### src/rtl/npu_act_mem_arbiter.sv
// Single-port activation memory arbiter: read fetch, hardware writer and host loader.
// Define NPU_ACT_ARB_ROUND_ROBIN_EN for round-robin arbitration; default is fixed read > hw > host.
module npu_act_mem_arbiter #(
  parameter int unsigned DATA_WIDTH = 16,
  parameter int unsigned ADDR_WIDTH = 12,
  parameter int unsigned ACT_DEPTH  = 3872,
  parameter int unsigned RD_LATENCY = 1
) (
  input  logic                  clk,
  input  logic                  rst,
  input  logic [2:0]            npu_layer_in_progress,
  input  logic                  hw_mem_wr,
  input  logic [ADDR_WIDTH-1:0] hw_mem_wr_addr,
  input  logic [DATA_WIDTH-1:0] hw_mem_wr_data,
  output logic                  hw_mem_wr_ack_p,
  input  logic                  host_mem_wr,
  input  logic [ADDR_WIDTH-1:0] host_mem_wr_addr,
  input  logic [DATA_WIDTH-1:0] host_mem_wr_data,
  output logic                  host_mem_wr_ack_p,
  input  logic                  rd_req,
  input  logic [ADDR_WIDTH-1:0] rd_addr,
  output logic                  rd_ack_p,
  output logic [DATA_WIDTH-1:0] rd_data,
  output logic                  rd_data_valid_p,
  output logic                  mem_en,
  output logic                  mem_we,
  output logic [ADDR_WIDTH-1:0] mem_addr,
  output logic [DATA_WIDTH-1:0] mem_wdata,
  input  logic [DATA_WIDTH-1:0] mem_rdata,
  output logic                  addr_err
);

  localparam int unsigned SRC_W = 2;
  localparam int unsigned CNT_W = 2;
  localparam logic [SRC_W-1:0] SRC_RD   = SRC_W'(0);
  localparam logic [SRC_W-1:0] SRC_HW   = SRC_W'(1);
  localparam logic [SRC_W-1:0] SRC_HOST = SRC_W'(2);

  typedef enum logic [1:0] {IDLE, ISSUE, RD_WAIT} state_t;

  state_t                 state;
  logic                   is_rd;
  logic [CNT_W-1:0]       rd_cnt;
  logic [2:0]             req;
  logic                   win_vld;
  logic [SRC_W-1:0]       win;
  logic [ADDR_WIDTH-1:0]  win_addr;
  logic [DATA_WIDTH-1:0]  win_data;
  logic                   win_oor;

`ifdef NPU_ACT_ARB_ROUND_ROBIN_EN
  logic [SRC_W-1:0]       rr_ptr;

  // rr_ptr names the requester with highest priority this round
  function automatic logic [SRC_W-1:0] rr_pick(input logic [2:0] r, input logic [SRC_W-1:0] p);
    logic [SRC_W-1:0] a, b, c;
    a = p;
    b = (a == SRC_HOST) ? SRC_RD : a + SRC_W'(1);
    c = (b == SRC_HOST) ? SRC_RD : b + SRC_W'(1);
    if (r[a])      return a;
    else if (r[b]) return b;
    else           return c;
  endfunction
`endif

  // Host writes are fenced while any layer is running
  assign req     = {host_mem_wr & (npu_layer_in_progress == 3'd0), hw_mem_wr, rd_req};
  assign win_vld = |req;

  always_comb begin
    win      = SRC_RD;
    win_addr = rd_addr;
    win_data = '0;
`ifdef NPU_ACT_ARB_ROUND_ROBIN_EN
    win = rr_pick(req, rr_ptr);
`else
    if (req[0])      win = SRC_RD;
    else if (req[1]) win = SRC_HW;
    else             win = SRC_HOST;
`endif
    if (win == SRC_HW) begin
      win_addr = hw_mem_wr_addr;
      win_data = hw_mem_wr_data;
    end else if (win == SRC_HOST) begin
      win_addr = host_mem_wr_addr;
      win_data = host_mem_wr_data;
    end
    win_oor = (win != SRC_RD) && (32'(win_addr) >= ACT_DEPTH);
  end

  always_ff @(posedge clk or posedge rst) begin
    if (rst) begin
      state             <= IDLE;
      is_rd             <= 1'b0;
      rd_cnt            <= '0;
      hw_mem_wr_ack_p   <= 1'b0;
      host_mem_wr_ack_p <= 1'b0;
      rd_ack_p          <= 1'b0;
      rd_data_valid_p   <= 1'b0;
      rd_data           <= '0;
      mem_en            <= 1'b0;
      mem_we            <= 1'b0;
      mem_addr          <= '0;
      mem_wdata         <= '0;
      addr_err          <= 1'b0;
`ifdef NPU_ACT_ARB_ROUND_ROBIN_EN
      rr_ptr            <= SRC_RD;
`endif
    end else begin
      hw_mem_wr_ack_p   <= 1'b0;
      host_mem_wr_ack_p <= 1'b0;
      rd_ack_p          <= 1'b0;
      rd_data_valid_p   <= 1'b0;
      mem_en            <= 1'b0;
      mem_we            <= 1'b0;
      unique case (state)
        IDLE: begin
          if (win_vld) begin
            state             <= ISSUE;
            is_rd             <= (win == SRC_RD);
            mem_addr          <= win_addr;
            mem_wdata         <= win_data;
            mem_en            <= !win_oor;
            mem_we            <= (win != SRC_RD) && !win_oor;
            addr_err          <= addr_err | win_oor;
            rd_ack_p          <= (win == SRC_RD);
            hw_mem_wr_ack_p   <= (win == SRC_HW);
            host_mem_wr_ack_p <= (win == SRC_HOST);
`ifdef NPU_ACT_ARB_ROUND_ROBIN_EN
            rr_ptr            <= (win == SRC_HOST) ? SRC_RD : win + SRC_W'(1);
`endif
          end
        end
        ISSUE: begin
          if (is_rd) begin
            state  <= RD_WAIT;
            rd_cnt <= CNT_W'(1);
          end else begin
            state  <= IDLE;
          end
        end
        RD_WAIT: begin
          // Sample memory output exactly RD_LATENCY cycles after the issue cycle
          if (rd_cnt == CNT_W'(RD_LATENCY)) begin
            rd_data         <= mem_rdata;
            rd_data_valid_p <= 1'b1;
            state           <= IDLE;
          end else begin
            rd_cnt <= rd_cnt + CNT_W'(1);
          end
        end
        default: state <= IDLE;
      endcase
    end
  end

endmodule

### config.mk
export PLATFORM = ihp-sg13g2
export DESIGN_NAME = npu_act_mem_arbiter
export DESIGN_NICKNAME = d
export VERILOG_FILES = /design/src/rtl/npu_act_mem_arbiter.sv
export SDC_FILE = /design/constraint.sdc
export NUM_CORES = 1
export LEC_CHECK = 0
export BUFFER_PORTS_ARGS = -buffer_cell sg13g2_buf_2
export CORE_ASPECT_RATIO = 0.9
export CORE_MARGIN = 24
export CORE_UTILIZATION = 40
export CTS_CLUSTER_SIZE = 7
export DETAILED_ROUTE_END_ITERATION = 8
export GPL_TIMING_DRIVEN = 0
export PLACE_DENSITY = 0.7
export SYNTH_ARGS = -nofsm -noshare
export SYNTH_HDL_FRONTEND = slang
export SYNTH_SLANG_ARGS = --single-unit
export TNS_END_PERCENT = 50
### constraint.sdc
create_clock -name clk -period 1.8 [get_ports clk]
set_input_delay 0.09 -clock clk [delete_from_list [all_inputs] [get_ports clk]]
set_output_delay 0.09 -clock clk [all_outputs]
set_load 0.05 [all_outputs]
After elaboration in Yosys (flattened, before gate mapping):

Cells that the tools add are included.

* register bits after elaboration: 56
* output and inout bits: 51
* word-level logic and storage cells: 64

* add/sub/neg operators: 1
* magnitude comparators: 1
* equal/unequal tests: 9
* muxes and demuxes: 25
* bitwise operators: 2
* reductions and logical operators: 13

Operator list (number)
* 16-bit 2-to-1 mux: 2
* 12-bit 2-to-1 mux: 2
* 2-bit 2-to-1 mux: 7
* 12-bit greater-or-equal comparator (second input constant): 1
* 1-bit 2-to-1 mux: 12
* 2-bit inequality test (second input constant): 4
* 2-bit by 1-bit equality test with 1-bit output (second input constant): 3
* 2-bit one-hot mux with 3 select lines: 1
* 2-bit AND reduction: 3
* 2-bit equality test (second input constant): 2
* 2-bit zero test: 2
* 2-bit one-hot mux with 2 select lines: 1
* 2-bit nonzero test: 2
* 3-bit zero test: 1
* 3-bit AND reduction: 1
* 3-bit OR reduction: 1
* 2-bit by 1-bit adder with 2-bit output (second input constant): 1
* 1-bit logical AND: 2
* 1-bit bitwise AND: 1
* 1-bit zero test: 1
* 1-bit OR: 1

Longest topological paths before layout:

Gate-level depths: netlist (run 1).

* depth in word-level cells: 11
* mapped depth: 7
* mapped depth without buffers: 5

Worst setup path before layout (run 1):

OpenSTA, ideal clock, no wires.

* kind: reg-to-reg
* start: reg state[1]
* end: reg rd_data[0]
* setup time: 0.123 ns
* data arrival time: 0.821 ns
* data required time: 1.677 ns
* path slack: 0.856 ns
* stages on the path, launching flop included: 5
* cell sequence: dfrbpq_1 -> nand3b_1 -> nor2_2 -> buf_8 -> mux2_1

* longest elaborated chain between the ends: 2

RTL lines
* start, declared: RTL line 41 `state_t state;`
* start signal, assigned: RTL line 93 `state <= IDLE;`
* start signal, assigned: RTL line 119 `state <= ISSUE;`
* start signal, assigned: RTL line 136 `state <= RD_WAIT;`
* 2-bit equality test: RTL line 116 `unique case (state)`
* 2-bit AND reduction (no source line)
* end signal, assigned: RTL line 145 `rd_data <= mem_rdata;`
* end, declared: RTL line 23 `output logic [DATA_WIDTH-1:0] rd_data,`

Every way passes these cells.
A chain may end at the register's enable or synchronous reset.

Worst setup path in the final report (run 1):

* start: reg state[1]
* end: reg mem_addr[0]

* longest elaborated chain between the ends: 2

RTL lines
* 2-bit zero test: RTL line 116
* 2-bit AND reduction (no source line)
* end signal, assigned: RTL line 121 `mem_addr <= win_addr;`
* end, declared: RTL line 27 `output logic [ADDR_WIDTH-1:0] mem_addr,`

Every way passes these cells.

==> results of run 1 <==
-- power by group through the flow --
stage | Clock, uW | Combinational (uW) | Sequential, uW
6_report | 441 | 2270 | 2650
5_1_grt | 501 | 2420 | 2700
4_1_cts | 458 | 2310 | 2660
3_5_place_dp | 0 | 2300 | 2680
3_3_place_gp | 0 | 2230 | 2670
2_1_floorplan | 0 | 696 | 3530
-- critical path: cells and delay by family (launching register included) --
family / cells / cell delay (ns)
flops: 1 / 0.21
simple gates: 2 / 0.30
buf+inv: 4 / 0.56
mux: 1 / 0.21
-- sequential cells by signal, summed over array words and instances (netlist names) --
| signal | flops |
|---|---|
| mem_en | 1 |
| rd_cnt | 2 |
| addr_err | 1 |
| is_rd | 1 |
| rd_data_valid_p | 1 |
| mem_we | 1 |
| rd_ack_p | 1 |
| hw_mem_wr_ack_p | 1 |
| host_mem_wr_ack_p | 1 |
| rd_data | 16 |
| mem_wdata | 16 |
| state | 2 |
| mem_addr | 12 |
-- per-layer routing --
metal / global-route usage (%) / up-vias / part of all wire (%)
Metal1: - / 1295 / -
Metal2: 16.4 / 1105 / 52
Metal3: 11.8 / 27 / 47
Metal4: 0 / 0 / 0.56
Metal5: 0 / - / 0
-- layout make-up --
type	instances	share of cell area (%)
sequential	56	42.5
clock buffer	9	2.02
buffer	18	2.95
timing repair buffer	170	23.2
multi-input combinational	174	28.9
inverter	2	0.365
-- path summary, 6_finish.rpt --
check / start / endpoint / slack, ns / cells past startpoint
max: state[1]$_DFFE_PP0P_ / mem_addr[0]$_DFFE_PP0P_ / 0.40 / 7
min: hw_mem_wr_data[5] / mem_wdata[5]$_DFFE_PP0P_ / 0.02 / 3
max reg2reg: state[1]$_DFFE_PP0P_ / mem_addr[0]$_DFFE_PP0P_ / 0.40 / 7
min reg2reg: addr_err$_DFFE_PP0P_ / addr_err$_DFFE_PP0P_ / 0.29 / 1
max in group asynchronous: rst / rd_data[2]$_DFFE_PP0P_ / 1.00 / 6
min in group asynchronous: rst / mem_en$_DFF_PP0_ / 0.18 / 3
-- cell families after synthesis --
| group | after synthesis | synth area share (%) |
|---|---|---|
| buffers and inverters | 20 | 4.44 |
| AOI/OAI and AO/OA | 48 | 9.51 |
| and+or+nand+nor | 97 | 18.3 |
| muxes | 29 | 10.9 |
| DFF | 56 | 56.8 |
-- layout by cell type, fill, tap and decap left out, drive strengths merged --
cell type / instances
inv: 2
a21oi: 12
nand2b: 4
o21ai: 29
nor2b: 12
a21o: 6
nand4: 16
nor3: 4
nand3b: 3
and4: 2
and2: 2
mux2: 29
a22oi: 1
buf: 196
dlygate4sd3: 1
nand2: 29
or2: 2
nor2: 5
and3: 1
nand3: 17
dfrbpq: 56
-- per-stage QoR --
stage	area [um2]	util (%)	hold slack, ns	total power (uW)
floorplan	4830	-	0.203	4220
global placement	6110	53.7	0.268	4900
detailed placement	6310	55.5	0.271	4980
CTS	6440	56.6	0.00944	5420
global route	6460	56.8	0.00431	5620
finish	6460	56.8	0.0241	5370
==> impl.org, run 1 <==
** Status
- Result of the run :: finished, final reports clean

** Logic synthesis
- The synthesized design contains 56 register bits.
- After synthesis the cells add up to 4830 um2.
- A synthesized cell averages 19.3 um2.
- Synth Net Count :: 342
- Leading cell type by number of instances after synthesis :: dfrbpq_1
- In the synthesized netlist the dominant register cell turns out to be dfrbpq_1.
- After synthesis, the largest area contributor takes up 56.8% of total cell area.
- In the post-synthesis netlist, the biggest area contributors are dfrbpq_1 (57%), mux2_1 (11%), o21ai_1 (5.5%), nand2_1 (4.2%), nand4_1 (3.6%).
- Number of standard cells after synthesis :: 250
- The share of the Yosys chip area taken by registers is 56.8%.
- For this run, the number of Yosys warnings is 1.
- Most frequent cells after synthesis :: dfrbpq_1 (56), mux2_1 (29), o21ai_1 (29)
- Number of different library cells in the post-synthesis netlist :: 26
- The synthesized design spends more area on one cell type than any other, namely dfrbpq_1.

** Route
- Remaining DRCs :: 0
- The pre-antenna-repair detailed-routing pass consisted of 4 iterations.
- Metal3 wire length :: 6240 um
- After detailed routing, the number of vias per cell comes to 5.66.
- Total via count in the routed design :: 2427
- Length of routed wiring on Metal2 :: 6970 um
- DR iter-0 viols :: 121
- Detailed routing placed a total of 74 um of wire on Metal4.
- After detailed routing, the average wire length per cell comes to 31.0 um.
- The count of nets left with antenna violations once routing finished came out at 0.
- Wirelength, routed :: 13300 um

** Timing
- In the final timing run, aggregate negative setup slack is 0 ns.
- Number of pins with negative max-slew slack in the final report :: 0
- The max-fanout violation count is 0.
- Counting I/O delays and the setup requirement, the final critical path takes 1.40 ns.
- Post-route fraction of the period consumed by the critical path :: 77.9%
- Clk_skew :: 0.00336 ns
- Peak clock frequency supported by timing :: 713 MHz
- After layout, the worst setup slack is 0.397 ns.
- Setup violations remaining at the end of the flow were counted as 0.
- Setup repair after global routing left no endpoint under its margin.
- Worst Tran Pin Value :: 0.266 ns
- Max-Slew Margin vs Limit :: 89.4%
- Hold Fails Final Rpt :: 0

** Placement
- Routability congestion estimate :: 0.558
- Placed insts :: 419
- Number of port buffers :: 141
- DPL Wire Length :: 11000 um
- Worst slack after detailed placement :: 0.284 ns

** Clock network
- Deepest clock path buffer count :: 2
- Clock insertion delay at the later pin of the skew report :: 0.24 ns
- Clock tree synthesis inserted a total of 9 buffers.
- TritonCTS built the clock tree.
- Once the clock tree was built, the setup fixing pass inserted 0 buffers.
- Clock slew at the register clock pins of the worst setup and hold paths :: 0.05 ns
- The H-tree was split into 3 levels.
- TritonCTS sink count :: 56
- The number of hold buffers added after CTS was 0.
- The tree is rooted in a buf_4.
- Once the clock tree was built, the resizer swapped 0 gates to a different size.

** Die
- The floorplan has 26 rows.
- The die covers 24900 um2.
- During I/O placement, the number of pins put on the boundary was 143.
- Once the floorplan was initialized, standard cells occupied 42.5% of the core.
- In this run the standard cell core region covers 11400 um2.
- The die is 152 um tall.
- Die Width :: 164 um
- Tap cells :: 0

** Global route
- Global routing consumed, over all layers together, 6.95% of the routing resources.
- The first global-routing pass estimated 19000 um of wire.
- Entering global routing, the biggest net connects 9 pins.
- Antenna violations before repair :: 0
- Number of global-route vias before repair :: 2610
- Leftover overflow at the end of global routing :: 0

** Critical path
- The most numerous cell type found on the critical path is buf_1.
- The worst setup path is captured at a register.
- On the worst path, the slowest cell contributes a delay of 0.22 ns.
- Highest-delay cell along the critical path :: buf_1
- The critical path goes through nor2_1 > buf_1 > buf_1 > nand2_2 > inv_8 > buf_1 > mux2_1.
- Kind of start point of the critical path :: register
- Arrival @ worst endpoint :: 1.53 ns
- Required time of the worst setup path :: 1.92 ns
- Type of the worst setup path :: reg2reg
- Crit Path Max Fanout :: 8

** Run
- Across the run, the number of max-cap violations was 0.

** Power
- Combinational fraction of design power :: 42.4%
- Static power due to leakage :: 0.351 uW
- Cell internal power was estimated by the tool at 3460 uW.
- Share of power burned in the clock network :: 8.2%
- Dividing total power by cell area gives a power density of 832 nW/um2.
- Summed over all nets, the switching power comes to 1910 uW.
- Share of total power consumed by net switching :: 35.6%
- The worst-case IR drop observed on VDD is 0.0116 V.
- In this run, flip-flops and latches consume 49.4% of the power.

** Cells and area
- The post-route netlist has 38.5% of its cells at a drive strength greater than 1.
- Sequential cell area in the final layout :: 2740 um2
- Number of fill cells in the layout :: 618
- Final std cells w/o fill :: 429
- In the final layout, the multi-input gates occupy 1870 um2.
- Number of nets in the layout :: 523
- 0 antenna diodes ended up in the layout.
- Relative area change from synthesis to final layout :: 33.8%

** Worst hold path
- The min-delay analysis places its worst path in the category in2reg.
Power figures use the tool's default switching activity.
==> run 2, diff against run 1 <==
--- a/config.mk
+++ b/config.mk
@@ -5,6 +5,7 @@
 export SDC_FILE = /design/constraint.sdc
 export NUM_CORES = 1
 export LEC_CHECK = 0
+export ABC_AREA = 1
 export BUFFER_PORTS_ARGS = -buffer_cell sg13g2_buf_2
 export CORE_ASPECT_RATIO = 0.9
 export CORE_MARGIN = 24
@@ -12,7 +13,7 @@
 export CTS_CLUSTER_SIZE = 7
 export DETAILED_ROUTE_END_ITERATION = 8
 export GPL_TIMING_DRIVEN = 0
-export PLACE_DENSITY = 0.7
+export PLACE_DENSITY = 0.72
 export SYNTH_ARGS = -nofsm -noshare
 export SYNTH_HDL_FRONTEND = slang
 export SYNTH_SLANG_ARGS = --single-unit
==> constraint.sdc (replaced) <==
create_clock -name clk -period 1.3 [get_ports clk]
set_input_delay 0.065 -clock clk [delete_from_list [all_inputs] [get_ports clk]]
set_output_delay 0.065 -clock clk [all_outputs]
set_load 0.05 [all_outputs]
==> run 2 against run 1 <==
Net effect: clock skew increased by 0.0028 ns; non-clock buffer count increased by 14; sequential share of layout area decreased by 0.060 points; design area increased by 0.14%; cell count increased by 0.70%; critical path depth increased by 3; worst hold slack got worse by 0.0034 ns; register-to-register slack got worse by 0.27 ns; flip-flop and latch count unchanged; global-route usage increased by 0.16 points; highest routed layer unchanged.
==> impl.org, run 2 <==
** Status
- Result of the run: finished, final reports clean (unchanged).

** Die
- Tap cells :: 0 (unchanged)
- The core region area was 10500 um2 (was 11400 um2).
- Full die area :: 23600 um2 (was 24900 um2)
- The placement row count is 25 (was 26).
- Die Width :: 159 um (was 164 um)
- The initial cell density of the core was 42.5% (about the same).
- The die extent in y was 148 um (was 152 um).
- The number of top-level pins came to 143 (unchanged).

** Critical path
- Nature of the critical path endpoint :: register (unchanged)
- The number of buffers and inverters on the critical path is 6 (was 4).
- Highest-delay cell along the critical path :: dfrbpq_1 (was buf_1)
- The endpoint required time on the critical path came to 1.42 ns (was 1.92 ns).
- Number of cell instances on the worst register-to-register path :: 10 (was 7)
- The dominant cell type by count on the critical path was buf_2 (was buf_1).
- The arrival time at the worst endpoint was 1.29 ns (was 1.53 ns).
- Cell type group with the largest total delay on the critical path :: buffers and inverters (unchanged)
- Type of the worst setup path :: reg2reg (unchanged)
- Kind of start point of the critical path :: register (unchanged)
- Crit Path Max Fanout :: 8 (unchanged)
- Total number of cells along the worst setup path :: 10 (was 7)
- Critical path, cell by cell: nor2_1 > inv_1 > a21oi_2 > inv_2 > buf_4 > buf_2 > buf_8 > buf_2 > a22oi_1 > nand2_1 (was nor2_1 > buf_1 > buf_1 > nand2_2 > inv_8 > buf_1 > mux2_1).
- Slowest stage delay, CP :: 0.20 ns (was 0.22 ns)

** Global route
- Antenna violations before repair :: 0 (unchanged)
- Global router's overall resource usage :: 7.11% (was 6.95%)
- Number of global-route vias before repair :: 2409 (was 2610)
- The pin count of the biggest net entering global routing was 9 (unchanged).
- Global-route wire length before repair :: 18200 um (was 19000 um)
- The global-route congestion overflow total came to 0 (unchanged).

** Cells and area
- The post-layout instance area is 6460 um2 (about the same).
- The core utilization of the finished layout is 61.7% (was 56.8%).
- Commonest non-fill, non-tap cells in the layout :: buf_2 (146), dfrbpq_1 (56), nand2_1 (55), buf_1 (27), dlygate4sd3_1 (24) (was buf_2 (148), dfrbpq_1 (56), buf_1 (35), o21ai_1 (29), mux2_1 (29))
- Largest registers: mem_wdata: 16 flops, rd_data: 16 flops, mem_addr: 12 flops (unchanged).
- Commonest non-fill, non-tap cell in the layout :: buf_2 (unchanged)
- Ratio of cells with drive above 1 in the final layout :: 38.4% (was 38.5%)
- The number of nets in the layout is 526 (was 523).
- Antenna diode count :: 0 (unchanged)
- Final std cells w/o fill :: 432 (was 429)
- Relative area change from synthesis to final layout :: 45.2% (was 33.8%)

** Worst hold path
- Hold Path Depth :: 2 (was 3)
- The path type of the worst min-delay path is in2reg (unchanged).

** Timing
- The count of pins over their slew limit was 0 (unchanged).
- Total negative setup slack :: 0 ns (unchanged)
- Hold Fails Final Rpt :: 0 (unchanged)
- The pin slew with the least headroom to its limit is 0.241 ns (was 0.266 ns).
- Peak clock frequency supported by timing :: 852 MHz (was 713 MHz)
- The number of setup violations in the final report is 0 (unchanged).
- The final worst clock skew came to 0.00615 ns (was 0.00336 ns).
- The final critical-path share of the clock period was 90.3% (was 77.9%).
- RSZ-0062 raised after global routing: false (unchanged).
- The headroom to the max-slew limit came to 90.4% (was 89.4%).
- The max-fanout violation count is 0 (unchanged).
- Shortest clock period the worst path allows after layout :: 1.17 ns (was 1.40 ns)

** Logic synthesis
- The share of cell area taken by muxes after synthesis is 7.34% (was 10.9%).
- Number of different library cells in the post-synthesis netlist :: 23 (was 26)
- Fraction of the mapped netlist area in compound gates :: 9.40% (was 9.51%)
- Yosys warnings :: 1 (unchanged)
- Synth Net Count :: 322 (was 342)
- Most frequent cells after synthesis: dfrbpq_1 (56), nand2_1 (55), mux2_1 (18), nor2_1 (18), a22oi_1 (16) (was dfrbpq_1 (56), mux2_1 (29), o21ai_1 (29)).
- The biggest area consumer among synthesized cells was dfrbpq_1 (unchanged).
- Syn Area/Cell :: 19.4 um2 (was 19.3 um2)
- The area share of the largest cell type after synthesis came to 61.6% (was 56.8%).
- Netlist Area Pre-Place :: 4450 um2 (was 4830 um2)
- Leading cell type by number of instances after synthesis :: dfrbpq_1 (unchanged)
- Cell types with the largest area share after synthesis: dfrbpq_1 (62%), nand2_1 (9.0%), mux2_1 (7.3%), a22oi_1 (3.9%), nor2_1 (2.9%) (was dfrbpq_1 (57%), mux2_1 (11%), o21ai_1 (5.5%), nand2_1 (4.2%), nand4_1 (3.6%)).
- Xor and xnor fraction of the mapped netlist area :: 0% (unchanged)
- The share of synthesized area occupied by flip-flops and latches came to 61.6% (was 56.8%).
- The combinational family with the most area after synthesis is simple AND/OR/NAND/NOR gates (unchanged).
- The post-synthesis instance total is 230 (was 250).
- Number of storage elements in the synthesis netlist :: 56 (unchanged)
- Simple-gate portion of the synthesized area :: 17.1% (was 18.3%)
- Most used flip-flop cell after synthesis :: dfrbpq_1 (unchanged)

** Placement
- Cell area after placement :: 5890 um2 (was 6310 um2)
- The placer congestion estimate is 0.565 (was 0.558).
- Number of port buffers :: 142 (was 141)
- Placed insts :: 392 (was 419)
- DPL Wire Length :: 9990 um (was 11000 um)

** Clock network
- The maximum buffer depth of the clock tree is 2 (unchanged).
- Clock tree from TritonCTS :: done (unchanged)
- TritonCTS sink count :: 56 (unchanged)
- The master cell of the clock root buffer is buf_4 (unchanged).
- Level count of the clock H-tree :: 3 (unchanged)
- The clock input transition at the sequential cells of the worst setup and hold paths was 0.05 ns (about the same).
- Clock insertion delay at the later pin of the skew report :: 0.24 ns (about the same)
- Clock buffer count from CTS :: 9 (unchanged)

** Route
- Remaining DRCs :: 0 (unchanged)
- Average detailed-routed wire length per instance :: 28.9 um (was 31.0 um)
- Residual antenna-violating net count after detailed routing :: 0 (unchanged)
- DR iter-0 viols :: 171 (was 121)
- Routed vias/inst :: 5.30 (was 5.66)
- The count of TritonRoute iterations in the first routing pass was 4 (unchanged).
- Wirelength, routed :: 12500 um (was 13300 um)
- Total via count in the routed design :: 2288 (was 2427)

** Power
- The static leakage was 0.297 uW (was 0.351 uW).
- Power density over the cells :: 1090 nW/um2 (was 832 nW/um2)
- Peak supply drop :: 0.0114 V (was 0.0116 V)

** Run
- The number of violations of the max-capacitance limit was 0 (unchanged).
run 2: cell count changes in the layout (fill, tap and decap cells not counted), moves of 5 or more:
cell,previous run,this run
nand3_1,17,8
a21o_1,6,1
inv_1,1,10
buf_1,35,27
a22oi_1,1,16
mux2_1,29,18
a221oi_1,0,5
dlygate4sd3_1,1,24
o21ai_1,29,5
nand4_1,16,0
nor2_1,3,18
nand2_1,28,55
run 2: through the flow:
stage / setup WS [ns] / hold WS, ns / power, uW
finish: 0.127 / 0.0207 / 7060
global route: 0.00802 / 0.00277 / 7380
CTS: 0.0111 / 0.00394 / 7080
detailed placement: -0.147 / 0.235 / 6440
global placement: -0.337 / 0.234 / 6370
floorplan: 0.0457 / 0.168 / 5500
run 2: cell families after synthesis:
logic type	Yosys count
DFF	56
and+or+nand+nor	97
AOI/OAI and AO/OA	39
muxes	18
buffers and inverters	20
run 2: path summary, 6_finish.rpt:
path / slack [ns] / end / startpoint
min in group asynchronous: 0.26 / mem_we$_DFF_PP0_ / rst
max in group asynchronous: 0.49 / mem_addr[8]$_DFFE_PP0P_ / rst
hold / removal: 0.02 / rd_data[3]$_DFFE_PP0P_ / mem_rdata[3]
setup reg to reg: 0.13 / mem_wdata[2]$_DFFE_PP0P_ / state[0]$_DFFE_PP0P_
hold reg to reg: 0.28 / addr_err$_DFFE_PP0P_ / addr_err$_DFFE_PP0P_
setup / recovery: 0.13 / mem_wdata[2]$_DFFE_PP0P_ / state[0]$_DFFE_PP0P_
run 2: final cells by class:
cell class,count,area (um2)
Buffer,9,140
Clock buffer,9,131
Fill cell,547,4010
Inverter,11,61.7
Multi-Input combinational cell,154,1510
Sequential cell,56,2740
Timing Repair Buffer,193,1880
run 2: metal layers:
metal / wire length, um / global-route usage [%] / part of all wire [%]
Metal5: 0 / 0 / 0
Metal4: 383 / 0 / 3.1
Metal3: 5360 / 11.0 / 43
Metal2: 6750 / 18.3 / 54
run 2: power by group:
part / switching, uW / internal, uW
Combinational: 1880 / 946
Clock: 342 / 255
Sequential: 245 / 3390
run 2: repair_timing:
action / in CTS / in global routing
setup endpoints to repair: 15 / 10
hold buffers: 16 / 8
gates resized for setup: 1 / 2
pin swaps: 1 / 1
hold endpoints to repair: 16 / 8
setup buffers: 1 / 6
==> run 3, diff against run 2 <==
--- a/config.mk
+++ b/config.mk
@@ -9,11 +9,11 @@
 export BUFFER_PORTS_ARGS = -buffer_cell sg13g2_buf_2
 export CORE_ASPECT_RATIO = 0.9
 export CORE_MARGIN = 24
-export CORE_UTILIZATION = 40
+export CORE_UTILIZATION = 35
 export CTS_CLUSTER_SIZE = 7
 export DETAILED_ROUTE_END_ITERATION = 8
 export GPL_TIMING_DRIVEN = 0
-export PLACE_DENSITY = 0.72
+export SETUP_SLACK_MARGIN = 0.15
 export SYNTH_ARGS = -nofsm -noshare
 export SYNTH_HDL_FRONTEND = slang
 export SYNTH_SLANG_ARGS = --single-unit
==> constraint.sdc (replaced) <==
create_clock -name clk -period 1.2 [get_ports clk]
set_input_delay 0.06 -clock clk [delete_from_list [all_inputs] [get_ports clk]]
set_output_delay 0.06 -clock clk [all_outputs]
set_load 0.05 [all_outputs]
==> run 3 against run 2 <==
Net effect: flip-flop and latch count stayed put; largest power group unchanged; sequential share of layout area shrank 0.50 points; wire length grew 3.7%; highest routed layer unchanged; sequential power is 8.2% higher.
==> impl.org, run 3 (synthesis results as in run 2) <==
** Status
- Result of the run :: finished, final reports clean (unchanged)

** Worst hold path
- The path type of the worst min-delay path is in2reg (unchanged).
- The worst-case hold path end point is rd_data[8]$_DFFE_PP0P_ (was rd_data[3]$_DFFE_PP0P_).
- Launch point of the worst hold path :: mem_rdata[8] (was mem_rdata[3])
- Hold Path Depth :: 2 (unchanged)

** Die
- The die extent in y is 155 um (was 148 um).
- Placement row count :: 27 (was 25)
- Count of boundary I/O pins :: 143 (unchanged)
- Placeable core region :: 12100 um2 (was 10500 um2)
- The well tap count came to 0 (unchanged).
- The initial cell density of the core came to 36.8% (was 42.5%).
- Full die area :: 25900 um2 (was 23600 um2)
- The die extent in x is 167 um (was 159 um).

** Global route
- The number of global-route vias before repair was 2452 (was 2409).
- Global-route wire length before repair :: 18800 um (was 18200 um)
- The pin count of the biggest net entering global routing was 9 (unchanged).
- The initial antenna violation count came to 0 (unchanged).
- The global-route congestion overflow total came to 0 (unchanged).
- The aggregate global-route resource usage is 6.64% (was 7.11%).

** Cells and area
- Antenna diode count :: 0 (unchanged)
- Largest registers: mem_wdata: 16 flops, rd_data: 16 flops, mem_addr: 12 flops (unchanged).
- Commonest non-fill, non-tap cells in the layout :: buf_2 (147), nand2_1 (54), dfrbpq_1 (54), buf_1 (21), dlygate4sd3_1 (19) (was buf_2 (146), dfrbpq_1 (56), nand2_1 (55), buf_1 (27), dlygate4sd3_1 (24))
- The layout cell share with drive strength beyond 1 was 42.3% (was 38.4%).
- The core utilization of the finished layout was 54.1% (was 61.7%).
- The number of nets in the layout was 522 (was 526).
- The post-layout instance area is 6550 um2 (was 6460 um2).
- Final std cells w/o fill :: 428 (was 432)
- The most frequent standard cell in the layout excluding fill and tap cells is buf_2 (unchanged).
- The post-synthesis to final-layout area growth is 47.1% (was 45.2%).

** Clock network
- The clock network latency to the later pin of the worst-skew pair came to 0.23 ns (was 0.24 ns).
- The clock input transition at the sequential cells of the worst setup and hold paths came to 0.05 ns (about the same).
- Deepest clock path buffer count :: 2 (unchanged)
- Clock buffer count from CTS :: 9 (unchanged)
- The TritonCTS clock tree is done (unchanged).
- Clk Tree Root Cell :: buf_4 (unchanged)
- The number of H-tree branching levels is 3 (unchanged).
- The number of sinks on the clock net is 56 (unchanged).

** Power
- The net switching component of the power was 2750 uW (was 2460 uW).
- The portion of total power attributed to combinational logic is 41.9% (was 40.0%).
- The share of power burned in the clock network was 8.4% (was 8.5%).
- Power density over the cells :: 1210 nW/um2 (was 1090 nW/um2)
- Peak supply drop :: 0.0157 V (was 0.0114 V)
- Seq pwr share :: 49.7% (was 51.5%)
- Static power due to leakage :: 0.394 uW (was 0.297 uW)
- The internal power summed over all cells was 5170 uW (was 4600 uW).
- The net switching share of the total power is 34.7% (was 34.9%).

** Timing
- Post-route fraction of the period consumed by the critical path :: 84.3% (was 90.3%)
- Max-fanout violation count :: 0 (unchanged)
- Max-Slew Margin vs Limit :: 90.5% (was 90.4%)
- Peak clock frequency supported by timing :: 989 MHz (was 852 MHz)
- RSZ-0062 raised after global routing :: true (was false)
- The number of setup violations in the final report is 0 (unchanged).
- The time the final worst path needs with I/O delays and setup came to 1.01 ns (was 1.17 ns).
- The number of hold violations in the final report came to 0 (unchanged).
- The final hold slack was 0.0208 ns (was 0.0207 ns).
- The pin slew with the least headroom to its limit is 0.237 ns (was 0.241 ns).
- The final worst setup slack was 0.189 ns (was 0.127 ns).
- The final worst clock skew came to 0.00598 ns (was 0.00615 ns).
- Number of pins with negative max-slew slack in the final report :: 0 (unchanged)

** Critical path
- The logic depth of the worst register-to-register path came to 10 (unchanged).
- The delay of the slowest cell on the worst path came to 0.21 ns (was 0.20 ns).
- Crit Path Max Fanout :: 8 (unchanged)
- Startpoint of the worst register-to-register path :: state[0]$_DFFE_PP0P_ (unchanged)
- The library cell contributing the largest single delay on the critical path was dfrbpq_2 (was dfrbpq_1).
- The reg-to-reg setup timing slack is 0.19 ns (was 0.13 ns).
- Critical path, cell by cell: nor2_2 > inv_2 > a21oi_2 > inv_2 > buf_8 > buf_16 > buf_16 > buf_16 > a22oi_1 > nand2_1 (was nor2_1 > inv_1 > a21oi_2 > inv_2 > buf_4 > buf_2 > buf_8 > buf_2 > a22oi_1 > nand2_1).
- Arrival @ worst endpoint :: 1.13 ns (was 1.29 ns)
- Nature of the critical path endpoint :: register (unchanged)
- Worst flop-to-flop path endpoint :: mem_wdata[3]$_DFFE_PP0P_ (was mem_wdata[2]$_DFFE_PP0P_)
- Type of the worst setup path :: reg2reg (unchanged)
- The element type at the critical path start is a register (unchanged).
- Crit path top cell by count :: buf_16 (was buf_2)
- Required time of the worst setup path :: 1.32 ns (was 1.42 ns)

** Run
- The number of violations of the max-capacitance limit was 0 (unchanged).

** Route
- Residual antenna-violating net count after detailed routing :: 0 (unchanged)
- The total length of routed Metal4 wires came to 207 um (was 383 um).
- The ratio of routed vias to standard cells is 5.41 (was 5.30).
- The total via count in the routed design came to 2315 (was 2288).
- The number of design rule violations left after detail routing is 0 (unchanged).
- Metal3 wire length :: 5800 um (was 5360 um)
- The violation count after the first detailed-routing iteration is 128 (was 171).
- The routed length per placed instance was 30.3 um (was 28.9 um).
- The post-detailed-routing wire length was 13000 um (was 12500 um).
- The Metal2 wire length was 6950 um (was 6750 um).
- The count of TritonRoute iterations in the first routing pass is 4 (unchanged).

** Placement
- The post-place instance area came to 5880 um2 (was 5890 um2).
- The number of input and output port buffers inserted is 142 (unchanged).
- Worst slack after detailed placement :: -0.298 ns (was -0.147 ns)
- The placer congestion estimate was 0.584 (was 0.565).
- DPL Wire Length :: 10500 um (was 9990 um)
- Placed insts :: 391 (was 392)
## run 3: worst max-delay path: cells and delay by family, from the launching register on
| family | cells | cell delay [ns] |
|---|---|---|
| compound gates | 2 | 0.16 |
| buf+inv | 6 | 0.39 |
| flops | 1 | 0.21 |
| simple gates | 2 | 0.13 |
## run 3: how the worst max path moves through the flow
stage | from | to | slack, ns | cells past startpoint
after floorplan | state[1]$_DFFE_PP0P_ | rd_data[0]$_DFFE_PP0P_ | 0.23 | 6
final | state[0]$_DFFE_PP0P_ | mem_wdata[3]$_DFFE_PP0P_ | 0.19 | 10
after CTS | state[0]$_DFFE_PP0P_ | mem_wdata[0]$_DFFE_PP0P_ | 0.13 | 10
after global placement | rd_req | mem_we$_DFF_PP0_ | 0.05 | 9
after detailed placement | hw_mem_wr | is_rd$_DFFE_PP0P_ | -0.30 | 9
after global routing | state[0]$_DFFE_PP0P_ | mem_wdata[3]$_DFFE_PP0P_ | 0.11 | 10
## run 3: layout make-up
| cell class | instances | area, um2 |
|---|---|---|
| multi-input combinational | 154 | 1520 |
| buffer | 9 | 172 |
| sequential | 56 | 2750 |
| timing repair buffer | 189 | 1910 |
| inverter | 11 | 65.3 |
| fill | 687 | 5550 |
| clock buffer | 9 | 131 |
## run 3: metrics by stage
stage	power, uW	setup TNS, ns
2_1_floorplan	5950	0
3_3_place_gp	6910	0
3_5_place_dp	7000	-3.95
4_1_cts	7770	0
5_1_grt	8300	0
6_report	7920	0
## run 3: timing repair
item	CTS	global route
setup buffers	4	5
setup endpoints to repair	37	36
pin swaps	3	3
endpoints found under the hold margin	16	3
hold buffers	16	3
resized for setup	10	19
## run 3: power by group through the flow
stage               Sequential [uW]  Combinational (uW)  Clock [uW]
floorplan                      5210                 745           0
global route                   4000                3530         762
detailed placement             3960                3050           0
CTS                            3930                3130         704
finish                         3940                3320         666
global placement               3940                2970           0
## run 3: per-layer routing
layer	share of wire, %	up-vias	global-route usage (%)
Metal1	-	1221	-
Metal2	54	1054	16.7
Metal3	45	40	10.6
Metal4	1.6	0	0
Metal5	0	-	0
